**src/rtl/stack_pkg.sv**
```systemverilog
// Shared definitions for the 8-queen solver stack controller.
//   - stack_ctrl_state_t : controller FSM state encoding
//   - ERR_* constants    : err_code values reported on a rejected request
//   - DEFAULT_DEPTH/SIZE : default stack geometry, matching the datapath
// Optional feature macro: STACK_CTRL_CLEAR_EN adds the CLEAR state.
package stack_pkg;

    localparam int DEFAULT_DEPTH = 8;
    localparam int DEFAULT_SIZE  = 6;

    localparam logic [1:0] ERR_NONE = 2'b00;
    localparam logic [1:0] ERR_OVF  = 2'b01;
    localparam logic [1:0] ERR_UDF  = 2'b10;
    localparam logic [1:0] ERR_ILL  = 2'b11;

    typedef enum logic [2:0] {
        S_IDLE,
        S_PUSH,
        S_POP,
`ifdef STACK_CTRL_CLEAR_EN
        S_CLEAR,
`endif
        S_DONE,
        S_ERR
    } stack_ctrl_state_t;

endpackage

```
**src/rtl/stack_controller_if.sv**
```systemverilog
// Bundle of every signal between the stack controller, the solver FSM
// (request/done handshake) and the stack datapath (strobes and status).
//   master : solver + datapath side (drives requests, top word, msb/zero)
//   slave  : stack_controller side
// Optional feature macro: STACK_CTRL_CLEAR_EN adds clear_req.
interface stack_controller_if #(
    parameter int SIZE = stack_pkg::DEFAULT_SIZE
);
    // solver handshake
    logic            push_req;
    logic            pop_req;
`ifdef STACK_CTRL_CLEAR_EN
    logic            clear_req;
`endif
    logic            busy;
    logic            done;
    logic            err;
    logic [1:0]      err_code;
    logic [SIZE-1:0] data_out;
    logic            full;
    logic            empty;
    // datapath side
    logic [SIZE-1:0] stack_data;
    logic            msb;
    logic            zero;
    logic            push;
    logic            pop;

    modport master (
        output push_req, pop_req, stack_data, msb, zero,
`ifdef STACK_CTRL_CLEAR_EN
        output clear_req,
`endif
        input  busy, done, err, err_code, data_out, full, empty, push, pop
    );

    modport slave (
        input  push_req, pop_req, stack_data, msb, zero,
`ifdef STACK_CTRL_CLEAR_EN
        input  clear_req,
`endif
        output busy, done, err, err_code, data_out, full, empty, push, pop
    );

endinterface

```
**src/rtl/stack_controller.sv**
```systemverilog
// Sequencing FSM between the 8-queen solver control FSM and the stack
// datapath. Turns push/pop (and optional clear) requests into single datapath
// strobes, rejects overflow/underflow/illegal requests, registers the popped
// word and reports done/err back to the solver.
// Ports:
//   clk    : system clock, rising edge
//   reset  : asynchronous active-high reset
//   bus    : stack_controller_if.slave (requests, status, strobes, data)
// Optional feature macro: STACK_CTRL_CLEAR_EN enables clear_req / CLEAR,
// a multi-cycle drain that pops until the stack is empty.
module stack_controller
    import stack_pkg::*;
#(
    parameter int DEPTH = DEFAULT_DEPTH,
    parameter int SIZE  = DEFAULT_SIZE
) (
    input  logic               clk,
    input  logic               reset,
    stack_controller_if.slave  bus
);

    // The datapath flags full from its counter MSB, which only works for a
    // power-of-two depth.
    if (DEPTH < 2 || (DEPTH & (DEPTH - 1)) != 0) begin : g_depth_check
        $error("stack_controller: DEPTH must be a power of two");
    end

    stack_ctrl_state_t state_q, state_d;
    logic [1:0]        err_code_q, err_code_d;
    logic [SIZE-1:0]   data_out_q, data_out_d;
    logic              push_s;
    logic              pop_s;
    logic              clear_hit;
    logic              clear_last;

`ifdef STACK_CTRL_CLEAR_EN
    // Shadow occupancy count. The datapath only exposes msb/zero, but the
    // drain must know which pop is the last one so that done follows the
    // final strobe directly. The datapath shares reset and only moves on our
    // strobes, so this count cannot drift from it.
    localparam int CNT_W = $clog2(DEPTH) + 1;
    logic [CNT_W-1:0] cnt_q, cnt_d;

    always_comb begin
        cnt_d = cnt_q;
        if (push_s) begin
            cnt_d = cnt_q + CNT_W'(1);
        end else if (pop_s) begin
            cnt_d = cnt_q - CNT_W'(1);
        end
    end

    always_ff @(posedge clk or posedge reset) begin
        if (reset) begin
            cnt_q <= '0;
        end else begin
            cnt_q <= cnt_d;
        end
    end

    assign clear_hit  = bus.clear_req;
    assign clear_last = (cnt_q == CNT_W'(1));
`else
    assign clear_hit  = 1'b0;
    assign clear_last = 1'b0;
`endif

    // Next-state, error latch and popped-word capture.
    always_comb begin
        state_d    = state_q;
        err_code_d = err_code_q;
        data_out_d = data_out_q;
        case (state_q)
            S_IDLE: begin
                if (clear_hit) begin
`ifdef STACK_CTRL_CLEAR_EN
                    // An empty stack needs no strobe at all.
                    state_d = bus.zero ? S_DONE : S_CLEAR;
`endif
                end else if (bus.push_req && bus.pop_req) begin
                    state_d    = S_ERR;
                    err_code_d = ERR_ILL;
                end else if (bus.push_req && bus.msb) begin
                    state_d    = S_ERR;
                    err_code_d = ERR_OVF;
                end else if (bus.push_req) begin
                    state_d = S_PUSH;
                end else if (bus.pop_req && bus.zero) begin
                    state_d    = S_ERR;
                    err_code_d = ERR_UDF;
                end else if (bus.pop_req) begin
                    state_d = S_POP;
                end
            end
            S_PUSH: state_d = S_DONE;
            S_POP: begin
                // Captured on the same edge the datapath decrements, while
                // stack_data still shows the old top entry.
                data_out_d = bus.stack_data;
                state_d    = S_DONE;
            end
`ifdef STACK_CTRL_CLEAR_EN
            S_CLEAR: begin
                if (bus.zero || clear_last) begin
                    state_d = S_DONE;
                end
            end
`endif
            S_DONE:  state_d = S_IDLE;
            S_ERR:   state_d = S_IDLE;
            default: state_d = S_IDLE;
        endcase
    end

    always_ff @(posedge clk or posedge reset) begin
        if (reset) begin
            state_q    <= S_IDLE;
            err_code_q <= ERR_NONE;
            data_out_q <= '0;
        end else begin
            state_q    <= state_d;
            err_code_q <= err_code_d;
            data_out_q <= data_out_d;
        end
    end

    // Strobes decode straight from the state register; push and pop live in
    // disjoint states so they can never overlap.
    always_comb begin
        push_s = (state_q == S_PUSH);
        pop_s  = (state_q == S_POP);
`ifdef STACK_CTRL_CLEAR_EN
        if (state_q == S_CLEAR && !bus.zero) begin
            pop_s = 1'b1;
        end
`endif
    end

    assign bus.push     = push_s;
    assign bus.pop      = pop_s;
    assign bus.busy     = (state_q != S_IDLE);
    assign bus.done     = (state_q == S_DONE);
    assign bus.err      = (state_q == S_ERR);
    assign bus.err_code = err_code_q;
    assign bus.data_out = data_out_q;
    assign bus.full     = bus.msb;
    assign bus.empty    = bus.zero;

endmodule

```
**src/flat_wrapper.sv**
```systemverilog
// flat-port wrapper written by rule: the top's interface ports become plain ports
module stack_controller_flat import stack_pkg::*;
#(
    parameter int DEPTH = DEFAULT_DEPTH,
    parameter int SIZE  = DEFAULT_SIZE
)
  (clk, reset, bus_push_req, bus_pop_req, bus_stack_data, bus_msb, bus_zero, bus_busy, bus_done, bus_err, bus_err_code, bus_data_out, bus_full, bus_empty, bus_push, bus_pop);
  stack_controller_if #(.SIZE(SIZE)) bus_i ();
  input  logic clk;
  input  logic reset;
  input wire logic [$bits(bus_i.push_req)-1:0] bus_push_req;
  input wire logic [$bits(bus_i.pop_req)-1:0] bus_pop_req;
  input wire logic [$bits(bus_i.stack_data)-1:0] bus_stack_data;
  input wire logic [$bits(bus_i.msb)-1:0] bus_msb;
  input wire logic [$bits(bus_i.zero)-1:0] bus_zero;
  output wire logic [$bits(bus_i.busy)-1:0] bus_busy;
  output wire logic [$bits(bus_i.done)-1:0] bus_done;
  output wire logic [$bits(bus_i.err)-1:0] bus_err;
  output wire logic [$bits(bus_i.err_code)-1:0] bus_err_code;
  output wire logic [$bits(bus_i.data_out)-1:0] bus_data_out;
  output wire logic [$bits(bus_i.full)-1:0] bus_full;
  output wire logic [$bits(bus_i.empty)-1:0] bus_empty;
  output wire logic [$bits(bus_i.push)-1:0] bus_push;
  output wire logic [$bits(bus_i.pop)-1:0] bus_pop;
  assign bus_i.push_req = bus_push_req;
  assign bus_i.pop_req = bus_pop_req;
  assign bus_i.stack_data = bus_stack_data;
  assign bus_i.msb = bus_msb;
  assign bus_i.zero = bus_zero;
  assign bus_busy = bus_i.busy;
  assign bus_done = bus_i.done;
  assign bus_err = bus_i.err;
  assign bus_err_code = bus_i.err_code;
  assign bus_data_out = bus_i.data_out;
  assign bus_full = bus_i.full;
  assign bus_empty = bus_i.empty;
  assign bus_push = bus_i.push;
  assign bus_pop = bus_i.pop;
  stack_controller #(.DEPTH(DEPTH), .SIZE(SIZE)) u_core (.clk(clk), .reset(reset), .bus(bus_i));
endmodule
```
**config.mk**
```make
export PLATFORM = ihp-sg13g2
export DESIGN_NAME = stack_controller_flat
export DESIGN_NICKNAME = d
export VERILOG_FILES = /design/src/rtl/stack_pkg.sv /design/src/rtl/stack_controller_if.sv /design/src/rtl/stack_controller.sv /design/src/flat_wrapper.sv
export SDC_FILE = /design/constraint.sdc
export NUM_CORES = 1
export LEC_CHECK = 0
export ABC_AREA = 1
export BUFFER_PORTS_ARGS = -buffer_cell sg13g2_buf_2
export CORE_AREA = 18 18 81 84
export DETAILED_ROUTE_END_ITERATION = 8
export DIE_AREA = 0 0 99 102
export GPL_TIMING_DRIVEN = 0
export PLACE_DENSITY_LB_ADDON = 0.15
export SLEW_MARGIN = 30
export SYNTH_ARGS = -nofsm -noshare
export SYNTH_HDL_FRONTEND = slang
export SYNTH_SLANG_ARGS = --single-unit
```
**constraint.sdc**
```tcl
create_clock -name clk -period 1.1 [get_ports clk]
set_clock_uncertainty 0.05 [all_clocks]
set_input_delay 0.11 -clock clk [delete_from_list [all_inputs] [get_ports clk]]
set_output_delay 0.11 -clock clk [all_outputs]
set_load 0.03 [all_outputs]
```
==> results of run 1 <==
## worst max path at each step
| stage | from | endpoint | slack (ns) | cells after the start |
|---|---|---|---|---|
| after floorplan | u_core.state_q[0] | u_core.state_q[1] | 0.12 | 4 |
| after global placement | u_core.state_q[2] | u_core.state_q[1] | 0.29 | 5 |
| after detailed placement | u_core.state_q[2] | u_core.state_q[1] | 0.28 | 5 |
| after CTS | u_core.state_q[2] | bus_pop | 0.08 | 4 |
| after global routing | u_core.state_q[2] | bus_pop | 0.02 | 4 |
| final | u_core.state_q[2] | bus_pop | 0.11 | 4 |
## power by group through the flow
stage	clock [uW]	sequential (uW)	combinational, uW
after floorplan	0	1020	361
after global placement	0	895	742
after detailed placement	0	899	743
after CTS	150	888	747
after global routing	163	904	798
final	142	887	723
## critical path: stages, from the launching register on
cell,delay [ns]
dfrbpq_1,0.24
nor2_2,0.09
nand2_2,0.16
inv_2,0.06
buf_2,0.12
## cells in the final DEF (no fill, tap or decap)
master	netlist	final
nor3_2	1	1
buf_2	0	29
dfrbpq_1	11	11
nor2_2	3	3
buf_1	2	3
inv_2	1	1
nand2_1	8	8
a21oi_1	1	1
nor3_1	3	3
nor2_1	1	1
nand2b_1	2	2
mux2_1	6	6
and3_1	1	1
inv_1	5	6
nand2_2	1	1
nand3b_1	1	1
nand3_1	3	3
## stage by stage
step	hold WS [ns]	cells
global route	0.05932	81
global placement	0.2295	76
detailed placement	0.2317	77
finish	0.07504	81
floorplan	0.1612	50
CTS	0.06742	81
## cell usage after synthesis
cell type	number	area [um^2]
nand2_1	8	58.06
nor2_2	3	32.66
nor2_1	1	7.258
nand2_2	1	10.89
mux2_1	6	108.9
nor3_1	3	27.22
nand2b_1	2	18.14
a21oi_1	1	9.072
nor3_2	1	16.33
buf_1	2	14.52
inv_2	1	7.258
inv_1	5	27.22
nand3_1	3	27.22
dfrbpq_1	11	538.9
and3_1	1	12.70
nand3b_1	1	12.70
## flip-flops by register name, indices dropped and copies added, names as in the netlist
signal / cells
u_core.bus.data_out: 6
u_core.bus.err_code: 2
u_core.state_q: 3
## layer usage
layer / up-vias / global-route usage, %
Metal1: 230 / -
Metal2: 183 / 6.864
Metal3: 4 / 4.608
Metal4: 0 / 0
Metal5: - / 0
## logic make-up after synthesis
| group | count (synthesis) | synth area share [%] |
|---|---|---|
| multiplexers | 6 | 11.72 |
| AND/OR/NAND/NOR | 24 | 24.02 |
| buffers and inverters | 8 | 5.273 |
| AO/OA/AOI/OAI | 1 | 0.9766 |
| flip-flops | 11 | 58.01 |
## cell type report
| class | instances | area, um^2 |
|---|---|---|
| clock buffers | 3 | 27.22 |
| repair buffers | 27 | 243.1 |
| clock inverters | 1 | 5.443 |
| multi-input cells | 31 | 341.1 |
| fillers | 293 | 2805 |
| inverters | 6 | 34.47 |
| flip-flops and latches | 11 | 538.9 |
| plain buffers | 2 | 14.52 |
==> impl_metrics.py, run 1 <==
metrics = {
    "placement": {
        "dpl_cell_area_um2": 1172,
        "portBuffers": 26,
        "place_ws_ns": 0.2840,
        "finalWeightedCongestion": 0.4787,
    },
    "synth": {
        "yosysSeqAreaShare_pct": 58.01,
        "avgSynthCellArea_um2": 18.58,
        "syn_inst": 50,
        "yosys_warnings": 1,
        "ys_ff_latch": 11,
        "synth_cell_types": 16,
        "synth_nets": 62,
        "syn_area_um2": 929.0,
    },
    "drt": {
        "metal2_length_um": 886,
        "wl_metal3_um": 964,
        "drc_errors": 0,
        "wl_per_cell_um": 23.15,
        "drt-pass1-iter-count": 4,
        "drt_iter0_markers": 66,
        "metal4_wirelength_um": 24,
        "viasPerCell": 5.148,
        "dr_total_vias": 417,
        "drtAntennaViolNets": 0,
        "routed.top_layer": "Metal4",
        "drt-total-wl_um": 1875,
    },
    "min_path": {
        "hold_path.class": "input pin to flip-flop",
        "hold_path_depth": 2,
        "hold_end": "u_core.bus.data_out[1]",
        "hp-start": "bus_stack_data[1]",
    },
    "finish": {
        "num_antenna_cells": 0,
        "syn_to_final_growth_pct": 29.69,
        "drive_above_1_share_pct": 43.21,
        "design_area_um2": 1205,
        "utilization_pct": 30.05,
        "nets": 94,
    },
    "power": {
        "leakage_uw": 0.1769,
        "swShare_pct": 33.56,
        "seqPwrFrac_pct": 50.6,
        "totalPowerFinal_uw": 1752,
        "p_sw_uw": 588.1,
        "max-vdd-ir-drop_v": 0.002876,
        "powerDensity_nw_per_um2": 1454,
        "combPwrFrac_pct": 41.3,
        "internal_power_uw": 1164,
        "p_clk_share_pct": 8.1,
    },
    "timing": {
        "drv_fanout": 0,
        "report.final.setup_viol": 0,
        "maxSlewViolCount": 0,
        "rsz0062_at_grt": "false",
        "finalCriticalPeriod_ns": 0.9910,
        "post-route-period-util_pct": 90.09,
        "tns_ns": 0,
        "max_freq_ghz": 1.009,
        "slew_headroom_pct": 90.93,
        "tightest_slew_ns": 0.2274,
        "fin_ws_ns": 0.1090,
        "hold_viol": 0,
    },
    "floorplan": {
        "rows": 17,
        "coreArea_um2": 4010,
        "die-area_um2": 10100,
        "floorplan.initialDensity_pct": 23.17,
        "well_tap_count": 0,
        "ios": 27,
        "die_y_um": 102,
        "die_x_um": 99,
    },
    "clock_tree": {
        "clkSinkCount": 11,
        "tritoncts": "built",
        "post-cts-setup-buffer-count": 0,
        "numCtsBuffers": 3,
        "clk_latency_ns": 0.17,
        "clock-root-buffer": "buf_2",
        "clk_pin_slew_ns": 0.07,
        "cts_resized": 0,
        "cts_buffer_depth": 2,
        "htreeDepth": 1,
        "cts_hold_buffers": 0,
    },
    "global_routing": {
        "grt_first_pass_wirelength_um": 3038,
        "grt_start_max_net_pins": 9,
        "grt_pass1_vias": 480,
        "antenna_found_initial": 0,
        "overflow": 0,
        "gr-usage-all-layers_pct": 2.816,
    },
    "critical_path": {
        "rrSetupSlack_ns": 0.28,
        "reg2reg_from": "u_core.state_q[2]",
        "start_kind": "flip-flop",
        "critPathRequiredTime_ns": 0.94,
        "worst_ep_arrival_time_ns": 0.83,
        "ff2ff_path_depth": 5,
        "critPathMaxFanout": 7,
        "critPathCaptureType": "output pin",
        "critical_path_class": "flip-flop to output pin",
        "r2r-end": "u_core.state_q[1]",
    },
    "flow_run": {
        "drv_cap": 0,
    },
    "status": {
        "status": "finished clean",
    },
}
No activity file was read; power rests on OpenSTA's default activity.
==> inputs of run 2 (changes only) <==
ABC_AREA = 0   (was 1)
==> impl_metrics.py, run 2 <==
metrics = {
    "synth": {
        "ys.flop_type": "dfrbpq_1",
        "syn_area_um2": 921.7,
        "avgSynthCellArea_um2": 19.20,
        "yosysSeqAreaShare_pct": 58.47,
        "ys_ff_latch": 11,
        "synth_cell_types": 19,
        "yosys.area.top_type_share_pct": 58.47,
        "synth_nets": 60,
        "synth_top_area_cell": "dfrbpq_1",
        "yosys_warnings": 1,
        "synth_common_cells": "11 x dfrbpq_1, 6 x mux2_1, 4 x inv_1, 4 x nand2_1",
        "yosysMostFrequentCell": "dfrbpq_1",
        "syn_inst": 48,
        "synthTopCellsByArea": "dfrbpq_1 58%, mux2_1 12%, nand2_1 3.1%",
    },
    "timing": {
        "tns_ns": 0,
        "fin_ws_ns": 0.1469,
        "tightest_slew_ns": 0.2236,
        "timing.hold.ws_ns": 0.07905,
        "post-route-period-util_pct": 86.65,
        "slew_headroom_pct": 91.08,
        "max_freq_ghz": 1.049,
        "rsz0062_at_grt": "false",
        "report.final.setup_viol": 0,
        "hold_viol": 0,
        "finalCriticalPeriod_ns": 0.9531,
        "maxSlewViolCount": 0,
        "drv_fanout": 0,
    },
    "clock_tree": {
        "tritoncts": "built",
        "cts_buffer_depth": 2,
        "clk_latency_ns": 0.17,
        "clock-root-buffer": "buf_2",
        "htreeDepth": 1,
        "cts_hold_buffers": 0,
        "clkSinkCount": 11,
        "clk_pin_slew_ns": 0.07,
        "numCtsBuffers": 3,
    },
    "critical_path": {
        "critical_path_class": "flip-flop to output pin",
        "start_kind": "flip-flop",
        "max_stage_delay_ns": 0.24,
        "ff2ff_path_depth": 4,
        "rrSetupSlack_ns": 0.19,
        "critPathCaptureType": "output pin",
        "crit_top_cell": "buf_2",
        "worstSetupPathDepth": 3,
        "critPathRequiredTime_ns": 0.94,
        "slowest_stage": "dfrbpq_1",
        "path_cells": "or3_1 > buf_2 > buf_2",
        "crit_family": "flip-flops",
        "worst_ep_arrival_time_ns": 0.79,
        "worst-path-buf-inv": 2,
        "reg2reg_from": "u_core.state_q[1]",
        "critPathMaxFanout": 6,
        "r2r-end": "u_core.bus.data_out[5]",
    },
    "floorplan": {
        "floorplan.initialDensity_pct": 22.99,
        "die_x_um": 99,
        "rows": 17,
        "ios": 27,
        "coreArea_um2": 4010,
        "die_y_um": 102,
        "die-area_um2": 10100,
        "well_tap_count": 0,
    },
    "finish": {
        "seqCellArea_um2": 538.9,
        "nets": 97,
        "utilization_pct": 30.77,
        "fillCellCount": 278,
        "num_antenna_cells": 0,
        "drive_above_1_share_pct": 38.10,
        "layout.cells.most_common_list": "30 x buf_2, 11 x dfrbpq_1, 8 x buf_1, 6 x mux2_1, 5 x inv_1",
        "largest_reg_flops": 6,
        "syn_to_final_growth_pct": 33.86,
        "mostFrequentLayoutCell": "buf_2",
        "multi_input_area_um2": 326.6,
    },
    "power": {
        "max-vdd-ir-drop_v": 0.005451,
        "totalPowerFinal_uw": 1721,
        "leakage_uw": 0.1780,
        "powerDensity_nw_per_um2": 1395,
    },
    "placement": {
        "hpwl_um": 1587,
        "portBuffers": 26,
        "finalWeightedCongestion": 0.5153,
        "place_ws_ns": 0.1621,
    },
    "status": {
        "status": "finished clean",
    },
    "min_path": {
        "hold_path.class": "input pin to flip-flop",
        "hp-start": "bus_stack_data[1]",
        "hold_end": "u_core.bus.data_out[1]",
        "hold_path_depth": 2,
    },
    "drt": {
        "drt-total-wl_um": 1928,
        "drtAntennaViolNets": 0,
        "drc_errors": 0,
        "wl_per_cell_um": 22.95,
        "dr_total_vias": 427,
        "drt-pass1-iter-count": 2,
        "viasPerCell": 5.083,
        "drt_iter0_markers": 13,
    },
    "global_routing": {
        "overflow": 0,
        "gr-usage-all-layers_pct": 2.764,
        "grt_start_max_net_pins": 9,
        "antenna_found_initial": 0,
        "grt_pass1_vias": 456,
        "grt_first_pass_wirelength_um": 2937,
    },
    "flow_run": {
        "drv_cap": 0,
    },
}
## run 2: cell types whose count changed in the layout (fill, tap and decap cells not counted), sizes merged, moves of 2 or more
cell / delta
a21oi: +2
buf: +6
nand2: -5
nand2b: -2
nand3: -2
nor2: -2
o21ai: +3
or2: +2
## run 2: final cells by class
type | count | share of cell area [%]
buffer | 3 | 1.912
inverter | 5 | 2.647
multi-input combinational | 29 | 26.47
sequential | 11 | 43.68
clock inverter | 1 | 0.4412
clock buffer | 3 | 2.206
timing repair buffer | 32 | 22.65
## run 2: how the worst max path moves through the flow
stage	endpoint	slack, ns	start
after detailed placement	u_core.bus.data_out[5]	0.16	u_core.state_q[1]
final	bus_busy	0.15	u_core.state_q[2]
after global placement	u_core.bus.data_out[4]	0.16	u_core.state_q[1]
after global routing	bus_pop	0.08	u_core.state_q[1]
after floorplan	u_core.bus.data_out[0]	0.12	u_core.state_q[1]
after CTS	bus_pop	0.002	u_core.state_q[1]
## run 2: per-layer routing
metal	global-route usage (%)	wire, um	vias to the layer above
Metal5	0	0	-
Metal4	0	2	0
Metal3	5.128	1021	2
Metal2	5.971	904	185
Metal1	-	-	240
## run 2: metrics by stage
stage / instances / cell area [um^2]
2_1_floorplan: 48 / 921.7
5_1_grt: 84 / 1234
3_5_place_dp: 75 / 1165
3_3_place_gp: 74 / 1158
4_1_cts: 79 / 1198
6_report: 84 / 1234
## run 2: report_power, final
group          internal [uW]  switching, uW
Clock                   57.4           85.6
Sequential               786           80.8
Combinational            318            394
## run 2: repair_timing
| item | CTS | global route |
|---|---|---|
| resized for setup | 0 | 0 |
| setup endpoints to repair | 0 | 1 |
| setup buffers | 0 | 5 |
## run 2: logic make-up (layout without fill, tap and decap cells)
group           after synthesis  in the layout  share of synthesized area [%]
compound gates                8              8                          8.461
buf+inv                       8             44                          6.103
flops                        11             11                          58.47
mux                           6              6                          11.81
simple gates                 15             15                          15.16
==> inputs of run 3 (changes only) <==
PLACE_DENSITY = 0.5   (was unset)
PLACE_DENSITY_LB_ADDON = unset   (was 0.15)
==> impl_metrics.py, run 3 (same netlist as run 2, synthesis figures left out) <==
metrics = {
    "status": {
        "status": "finished clean",
    },
    "drt": {
        "drt-pass1-iter-count": 2,
        "viasPerCell": 5.225,
        "drt-total-wl_um": 1926,
        "wl_per_cell_um": 24.08,
        "drc_errors": 0,
        "drt_iter0_markers": 14,
        "drtAntennaViolNets": 0,
        "dr_total_vias": 418,
    },
    "placement": {
        "portBuffers": 26,
        "hpwl_um": 1560,
        "dpl_cell_area_um2": 1165,
        "finalWeightedCongestion": 0.5535,
        "place_ws_ns": 0.1505,
    },
    "critical_path": {
        "worst_ep_arrival_time_ns": 0.79,
        "crit_top_cell": "buf_2",
        "max_stage_delay_ns": 0.24,
        "critPathMaxFanout": 6,
        "critPathRequiredTime_ns": 0.94,
        "critical_path_class": "flip-flop to output pin",
        "start_kind": "flip-flop",
        "critPathCaptureType": "output pin",
        "path_cells": "or3_1 > buf_2 > buf_2",
        "slowest_stage": "dfrbpq_1",
    },
    "min_path": {
        "hold_path.class": "input pin to flip-flop",
    },
    "timing": {
        "slew_headroom_pct": 90.69,
        "tightest_slew_ns": 0.2333,
        "fin_ws_ns": 0.1485,
        "finalCriticalPeriod_ns": 0.9515,
        "rsz0062_at_grt": "false",
        "drv_fanout": 0,
        "hold_viol": 0,
        "max_freq_ghz": 1.051,
        "tns_ns": 0,
        "report.final.setup_viol": 0,
        "maxSlewViolCount": 0,
        "post-route-period-util_pct": 86.50,
    },
    "power": {
        "powerDensity_nw_per_um2": 1410,
        "leakage_uw": 0.1794,
        "max-vdd-ir-drop_v": 0.003915,
        "totalPowerFinal_uw": 1709,
    },
    "global_routing": {
        "overflow": 0,
        "grt_start_max_net_pins": 9,
        "antenna_found_initial": 0,
        "grt_pass1_vias": 492,
        "gr-usage-all-layers_pct": 3.045,
        "grt_first_pass_wirelength_um": 3189,
    },
    "floorplan": {
        "floorplan.initialDensity_pct": 22.99,
        "well_tap_count": 0,
        "ios": 27,
        "coreArea_um2": 4010,
        "rows": 17,
        "die_y_um": 102,
        "die_x_um": 99,
        "die-area_um2": 10100,
    },
    "flow_run": {
        "drv_cap": 0,
    },
    "finish": {
        "num_antenna_cells": 0,
        "nets": 93,
        "syn_to_final_growth_pct": 31.50,
        "largest_reg_flops": 6,
        "utilization_pct": 30.23,
        "design_area_um2": 1212,
        "drive_above_1_share_pct": 41.25,
        "layout.cells.most_common_list": "30 x buf_2, 11 x dfrbpq_1, 6 x mux2_1, 5 x inv_1, 4 x nand2_1",
        "mostFrequentLayoutCell": "buf_2",
    },
    "clock_tree": {
        "clk_pin_slew_ns": 0.06,
        "clkSinkCount": 11,
        "clock-root-buffer": "buf_2",
        "clk_latency_ns": 0.16,
        "cts_resized": 0,
        "tritoncts": "built",
        "htreeDepth": 1,
        "cts_buffer_depth": 2,
        "numCtsBuffers": 3,
    },
}
==> run 3: changes by cell type in the layout (fill, tap and decap cells not counted) <==
cell,delta
buf_4,+1
buf_1,-5
==> run 3: critical path: cells and delay by family, from the launching register on <==
kind                   cells  cell delay, ns
buffers and inverters      2            0.22
flip-flops                 1            0.24
AND/OR/NAND/NOR            1            0.17
==> run 3: final timing paths <==
path / cells past startpoint / from / end / slack [ns]
setup / recovery: 3 / u_core.state_q[2] / bus_busy / 0.15
hold / removal: 2 / bus_stack_data[1] / u_core.bus.data_out[1] / 0.08
setup reg to reg: 4 / u_core.state_q[1] / u_core.bus.data_out[0] / 0.19
hold reg to reg: 2 / u_core.bus.err_code[0] / u_core.bus.err_code[0] / 0.26
max in group asynchronous: 3 / reset / u_core.state_q[0] / 0.54
min in group asynchronous: 2 / reset / u_core.bus.data_out[4] / 0.15
==> run 3: final cells by class <==
| cell class | instances | area [um^2] |
|---|---|---|
| buffer | 3 | 23.59 |
| fill | 280 | 2798 |
| inverter | 5 | 32.66 |
| clock inverter | 1 | 5.443 |
| sequential | 11 | 538.9 |
| timing repair buffer | 28 | 257.6 |
| clock buffer | 3 | 27.22 |
| multi-input combinational | 29 | 326.6 |
==> run 3: stage by stage <==
step | hold WS [ns] | std cells
finish | 0.08050 | 80
global route | 0.05052 | 80
CTS | 0.07498 | 80
detailed placement | 0.2491 | 75
global placement | 0.2411 | 74
floorplan | 0.1661 | 48
==> run 3: what timing repair did <==
action                                  CTS  global route
hold buffers                              0             0
setup buffers                             1             0
endpoints found under the setup margin    1             0
endpoints found under the hold margin     0             0
==> run 3: power breakdown <==
part,internal (uW),switching [uW]
clock network,57.3,83.4
registers,787,84.6
logic,308,389
total,1150,557
==> run 3: per-layer routing <==
layer | global-route usage [%] | wire, um | share of wire (%) | vias up
Metal2 | 7.099 | 983 | 51 | 185
Metal5 | 0 | 0 | 0 | -
Metal1 | - | - | - | 233
Metal3 | 5.240 | 942 | 49 | 0
Metal4 | 0 | 0 | 0 | 0
